`src/rtl/unidade_controle_siga.sv`:
```
// Control FSM for "siga a musica": plays rounds 0..R, then checks the player's repetition.
// Optional macro TIMEOUT_EN: a player timeout in ESPERA counts as a wrong note.
module unidade_controle_siga #(
  parameter int ERRO      = 3,
  parameter int MAX_ERROS = 3
) (
  input  logic            clock,
  input  logic            reset,
  input  logic            iniciar,
  input  logic            nota_feita,
  input  logic            nota_correta,
  input  logic            enderecoIgualRodada,
  input  logic            fim_musica,
  input  logic            fimTF,
  input  logic            fimTempo,
  output logic            zeraC,
  output logic            contaC,
  output logic            zeraCR,
  output logic            contaCR,
  output logic            zeraTF,
  output logic            contaTF,
  output logic            zeraTempo,
  output logic            contaTempo,
  output logic            zeraR,
  output logic            registraR,
  output logic            leds_mem,
  output logic            ativa_leds,
  output logic            toca,
  output logic [ERRO-1:0] erros,
  output logic            acertou,
  output logic            errou,
  output logic            pronto,
  output logic [3:0]      db_estado
);

  typedef enum logic [3:0] {
    INICIAL     = 4'd0,
    PREPARA     = 4'd1,
    MOSTRA      = 4'd2,
    PROX_MOSTRA = 4'd3,
    INICIA_JOG  = 4'd4,
    ESPERA      = 4'd5,
    REGISTRA    = 4'd6,
    COMPARA     = 4'd7,
    ACERTO_FB   = 4'd8,
    PROX_END    = 4'd9,
    PROX_ROD    = 4'd10,
    ERRO_FB     = 4'd11,
    FIM_ACERTO  = 4'd12,
    FIM_ERRO    = 4'd13
  } estado_t;

  localparam logic [ERRO-1:0] ERROS_SAT = '1;
  localparam logic [ERRO-1:0] ERROS_MAX = ERRO'(MAX_ERROS);

  estado_t         estado_q;
  logic [ERRO-1:0] erros_q;
  logic [ERRO-1:0] erros_inc;
  logic            nota_q;
  logic            nota_borda;
  logic            timeout;
  logic            limite_erros;

  assign nota_borda   = nota_feita & ~nota_q;
  assign erros_inc    = (erros_q == ERROS_SAT) ? erros_q : erros_q + 1'b1;
  assign limite_erros = (erros_q >= ERROS_MAX);

`ifdef TIMEOUT_EN
  assign timeout = fimTempo;
`else
  logic unused_fimtempo;
  assign unused_fimtempo = fimTempo;
  assign timeout = 1'b0;
`endif

  always_ff @(posedge clock or posedge reset) begin
    if (reset) begin
      estado_q <= INICIAL;
      erros_q  <= '0;
      nota_q   <= 1'b0;
    end else begin
      nota_q <= nota_feita;
      case (estado_q)
        INICIAL:     if (iniciar) estado_q <= PREPARA;
        PREPARA: begin
          erros_q  <= '0;
          estado_q <= MOSTRA;
        end
        MOSTRA:      if (fimTF) estado_q <= PROX_MOSTRA;
        PROX_MOSTRA: estado_q <= enderecoIgualRodada ? INICIA_JOG : MOSTRA;
        INICIA_JOG:  estado_q <= ESPERA;
        // a fresh key edge wins over a timeout in the same cycle
        ESPERA: begin
          if (nota_borda) begin
            estado_q <= REGISTRA;
          end else if (timeout) begin
            estado_q <= ERRO_FB;
            erros_q  <= erros_inc;
          end
        end
        REGISTRA:    estado_q <= COMPARA;
        COMPARA: begin
          if (nota_correta) begin
            estado_q <= ACERTO_FB;
          end else begin
            estado_q <= ERRO_FB;
            erros_q  <= erros_inc;
          end
        end
        ACERTO_FB:   if (fimTF) estado_q <= PROX_END;
        PROX_END: begin
          if (fim_musica && enderecoIgualRodada) estado_q <= FIM_ACERTO;
          else if (enderecoIgualRodada)          estado_q <= PROX_ROD;
          else                                   estado_q <= ESPERA;
        end
        PROX_ROD:    estado_q <= MOSTRA;
        ERRO_FB:     if (fimTF) estado_q <= limite_erros ? FIM_ERRO : MOSTRA;
        FIM_ACERTO,
        FIM_ERRO:    if (iniciar) estado_q <= PREPARA;
        default:     estado_q <= INICIAL;
      endcase
    end
  end

  always_comb begin
    zeraC      = 1'b0;
    contaC     = 1'b0;
    zeraCR     = 1'b0;
    contaCR    = 1'b0;
    zeraTF     = 1'b0;
    contaTF    = 1'b0;
    zeraTempo  = 1'b0;
    contaTempo = 1'b0;
    zeraR      = 1'b0;
    registraR  = 1'b0;
    leds_mem   = 1'b0;
    ativa_leds = 1'b0;
    toca       = 1'b0;
    acertou    = 1'b0;
    errou      = 1'b0;
    pronto     = 1'b0;
    case (estado_q)
      PREPARA: begin
        zeraC     = 1'b1;
        zeraCR    = 1'b1;
        zeraR     = 1'b1;
        zeraTF    = 1'b1;
        zeraTempo = 1'b1;
      end
      MOSTRA: begin
        leds_mem   = 1'b1;
        ativa_leds = 1'b1;
        toca       = 1'b1;
        contaTF    = 1'b1;
      end
      PROX_MOSTRA: begin
        zeraTF = 1'b1;
        contaC = ~enderecoIgualRodada;
      end
      INICIA_JOG: begin
        zeraC     = 1'b1;
        zeraR     = 1'b1;
        zeraTempo = 1'b1;
      end
`ifdef TIMEOUT_EN
      ESPERA:    contaTempo = 1'b1;
`endif
      REGISTRA: begin
        registraR = 1'b1;
        zeraTempo = 1'b1;
      end
      ACERTO_FB: begin
        ativa_leds = 1'b1;
        toca       = 1'b1;
        contaTF    = 1'b1;
      end
      PROX_END: begin
        zeraTF = 1'b1;
        contaC = ~enderecoIgualRodada;
      end
      PROX_ROD: begin
        contaCR = 1'b1;
        zeraC   = 1'b1;
        zeraR   = 1'b1;
      end
      ERRO_FB: begin
        contaTF = 1'b1;
        zeraC   = fimTF & ~limite_erros;
      end
      FIM_ACERTO: begin
        acertou = 1'b1;
        pronto  = 1'b1;
      end
      FIM_ERRO: begin
        errou  = 1'b1;
        pronto = 1'b1;
      end
      default: ;
    endcase
  end

  assign erros     = erros_q;
  assign db_estado = estado_q;

endmodule

```
`config.mk`:
```
export PLATFORM = asap7
export DESIGN_NAME = unidade_controle_siga
export DESIGN_NICKNAME = d
export VERILOG_FILES = /design/src/rtl/unidade_controle_siga.sv
export SDC_FILE = /design/constraint.sdc
export NUM_CORES = 1
export LEC_CHECK = 0
export BUFFER_PORTS_ARGS = -buffer_cell BUFx2_ASAP7_75t_R
export CAP_MARGIN = 0
export CORE_MARGIN = 1.5
export CORE_UTILIZATION = 45
export CORNER = WC
export CTS_BUF_LIST = BUFx4_ASAP7_75t_R
export CTS_CLUSTER_DIAMETER = 15
export CTS_CLUSTER_SIZE = 8
export DETAILED_ROUTE_END_ITERATION = 16
export MAX_ROUTING_LAYER = M5
export PLACE_DENSITY_LB_ADDON = 0.2
export SLEW_MARGIN = 40
export SYNTH_ARGS = -nofsm -noshare
export SYNTH_HDL_FRONTEND = slang
export SYNTH_SLANG_ARGS = --single-unit
```
`constraint.sdc`:
```
# times in ps, capacitances in fF
create_clock -name clock -period 1050 [get_ports clock]
set_input_delay 157.5 -clock clock [delete_from_list [all_inputs] [get_ports clock]]
set_output_delay 157.5 -clock clock [all_outputs]
set_load 0.5 [all_outputs]
```
==> results.rst <==
.. list-table::
   :header-rows: 1

   * - Metric
     - Value
   * - Count of placed standard cells including taps
     - 176
   * - Clock Tree Buf Depth
     - 2
   * - Crit path from
     - db_estado[1]
   * - Capturing instance or port of the critical path
     - zeraC
   * - Overall power consumption
     - 0.0000812 W
   * - Leading cell type in the layout, fill and taps excluded
     - BUFx2
   * - Sum of net half-perimeters after detailed placement
     - 235 um
   * - Antenna viol nets, final
     - 0
   * - Post-CTS Hold Buffers
     - 0
   * - Worst hold slack after final layout
     - 97.6 ps
   * - Final Slew Violations
     - 0
   * - Post-Layout Cell Count
     - 179
   * - Avg Inst Size Synth
     - 0.113 um^2
   * - Sequential fraction of the synthesis area
     - 24.9%
   * - Final worst path period need
     - 606 ps
   * - Effective utilization at floorplan
     - 48.4%
   * - Run status
     - complete, no violations
   * - NumNets Final
     - 154
   * - Actual transition at the worst max-transition pin
     - 181 ps
   * - Total number of vias
     - 1049
   * - Tightest Hold Check Type
     - primary input to flop
   * - X dimension of the die
     - 8.21 um
   * - Minimum setup slack in the final design
     - 444 ps
   * - Worst clock skew on the final layout
     - 1.56 ps
   * - Clock root buffer
     - BUFx4
   * - Worst r2r path cells
     - 7
   * - Tot GR Track Use
     - 6.88%
   * - Yosys warnings
     - 1
   * - Clock input transition at the sequential cells of the worst setup and hold paths
     - 18 ps
   * - Hold violation total from the final report
     - 0
   * - Area of the die
     - 67.4 um^2
   * - Die height
     - 8.21 um
   * - Post-route DRC violation count
     - 0
   * - Startpoint of the most critical register-to-register path
     - db_estado[1]
   * - Unrepaired setup endpoints after global routing
     - no
   * - Final Routed Wirelength
     - 281 um
   * - Worst Path Arrival
     - 449 ps
   * - Number of global-route vias before repair
     - 1026
   * - Number of clock sinks seen by CTS
     - 8
   * - Total of cells resized after clock tree synthesis
     - 0
   * - Startpoint Class
     - flop
   * - Number of instances in the synthesized netlist
     - 108
   * - Routability congestion estimate
     - 0.605
   * - Drt initial violations
     - 23
   * - Largest net degree at the start of global routing
     - 15
   * - Static Leakage
     - 180 nW
   * - Antenna diode count
     - 0
   * - Power density cells
     - 5200 mW/mm^2
   * - H-tree depth reported by CTS
     - 1
   * - Reg2reg setup slack
     - 611 ps
   * - Critical setup path kind
     - flop to output port
   * - Insertion delay to the later sink of the worst-skew pair
     - 65 ps
   * - Maximum net fanout on the critical path
     - 7
   * - Leftover overflow at the end of global routing
     - 0
   * - Peak ir drop on the vdd network
     - 0.00210 V
   * - Highest Clock Rate
     - 1650 MHz
   * - Num rows
     - 18
   * - RR Endpoint
     - db_estado[2]
   * - Endpoint required time on the critical path
     - 893 ps
   * - Fraction of final layout cells with drive strength greater than 1
     - 45.5%
   * - Port Buf Inserts
     - 29
   * - Number of setup buffers added after CTS
     - 0
   * - Average detailed-routed wire length per instance
     - 1.57 um
   * - Layout Area Growth over Synthesis
     - 28.1%
   * - Portion of the clock cycle consumed by the worst path in the final layout
     - 57.8%
   * - Total negative slack for setup checks
     - 0 ps
   * - Area of the mapped netlist
     - 12.2 um^2
   * - Critical Path Sink Type
     - output port
   * - Worst setup slack before clock tree synthesis
     - 516 ps
   * - Clock tree from TritonCTS
     - built
   * - Number of buffers added by the clock tree synthesis step
     - 3
   * - Post-synthesis sequential element count
     - 8
   * - Final number of setup-violating endpoints
     - 0
   * - Standard cell core area
     - 25.2 um^2
   * - Unique masters post-synth
     - 27
   * - Ports
     - 32
   * - Top library cells by usage in the layout, fill and taps aside
     - BUFx2, AND3x1, INVx1
   * - Global-route wire length before repair
     - 462 um
   * - First-pass DRT Iterations
     - 2
   * - Via-per-instance ratio
     - 5.86
   * - Slew HR
     - 43.5%
   * - Max-cap violation count
     - 0
## worst max-delay path: stages, from the launching register on
cell and delay, ps:
DFFASRHQNx1 111, BUFx3 53, BUFx3 39, INVx2 25
AND2x2 40, AO32x1 49, AO21x1 34, BUFx2 29
## cell families (layout without fill, tap and decap cells)
family                    Yosys count  count (layout)  share of synthesized area [%]
other                               2               9                          0.717
DFF                                 8               8                           24.9
buffers and inverters              26              54                           14.3
AOI/OAI and AO/OA                  28              28                           25.7
xor gates and xnor gates            3               3                           3.94
and+or+nand+nor                    41              41                           30.5
## per-stage QoR
| stage | utilization [%] | cell area [um^2] |
|---|---|---|
| floorplan | - | 12.5 |
| global placement | 58.0 | 14.6 |
| detailed placement | 60.8 | 15.3 |
| CTS | 62.0 | 15.6 |
| global route | 62.0 | 15.6 |
| finish | 62.0 | 15.6 |
## worst min path at each step
| stage | endpoint | startpoint | depth (start not counted) | slack [ps] |
|---|---|---|---|---|
| floorplan | erros[2] | erros[2] | 1 | 93 |
| global placement | erros[2] | erros[2] | 1 | 99 |
| detailed placement | erros[2] | erros[2] | 1 | 102 |
| CTS | nota_q | nota_feita | 1 | 97 |
| global route | nota_q | nota_feita | 1 | 96 |
| finish | nota_q | nota_feita | 1 | 98 |
## sequential cells by signal, indices dropped and copies added (netlist names)
| name | count |
|---|---|
| db_estado | 4 |
| erros | 3 |
| nota_q | 1 |
## Yosys cell counts
library cell	number	share of area, %
INVx2	3	1.4
TIELOx1	1	0.36
TIEHIx1	1	0.36
OAI22x1	1	1.2
AOI211x1	2	2.9
AND2x2	8	5.7
NOR2x1	7	5.0
AND4x1	4	3.3
AO21x1	7	5.0
BUFx3	2	1.4
INVx1	10	3.6
XOR2x2	3	3.9
DFFASRHQNx1	8	25
NAND2x1	4	2.9
AO221x1	1	1.2
OR4x1	3	2.5
INVx4	1	0.72
AO32x1	1	0.96
BUFx2	8	4.8
AOI21x1	3	2.9
OR5x1	1	0.96
OR3x1	3	2.2
OAI21x1	3	2.9
AND3x1	11	7.9
BUFx6f	2	2.4
OA21x2	7	5.9
OA211x2	3	2.9
## routing by layer
metal	global-route usage (%)	vias to the layer above	wire length (um)
M1	-	426	-
M2	12.3	543	113
M3	9.44	64	128
M4	1.27	16	23
M5	3.01	0	16
M6	-	0	0
M7	-	-	0
## final cells by class
cell class	count	area, um^2
clock buffer	3	0.306
fill	159	9.56
inverter	14	0.700
multi-input combinational	72	7.33
sequential	8	3.03
tap	36	1.05
tie	9	0.394
timing repair buffer	37	2.81
## power breakdown
part           switching, W  internal, W
sequential       0.00000501    0.0000104
combinational     0.0000273    0.0000323
clock            0.00000209   0.00000399
total             0.0000344    0.0000466
No activity file was read; power rests on OpenSTA's default activity.
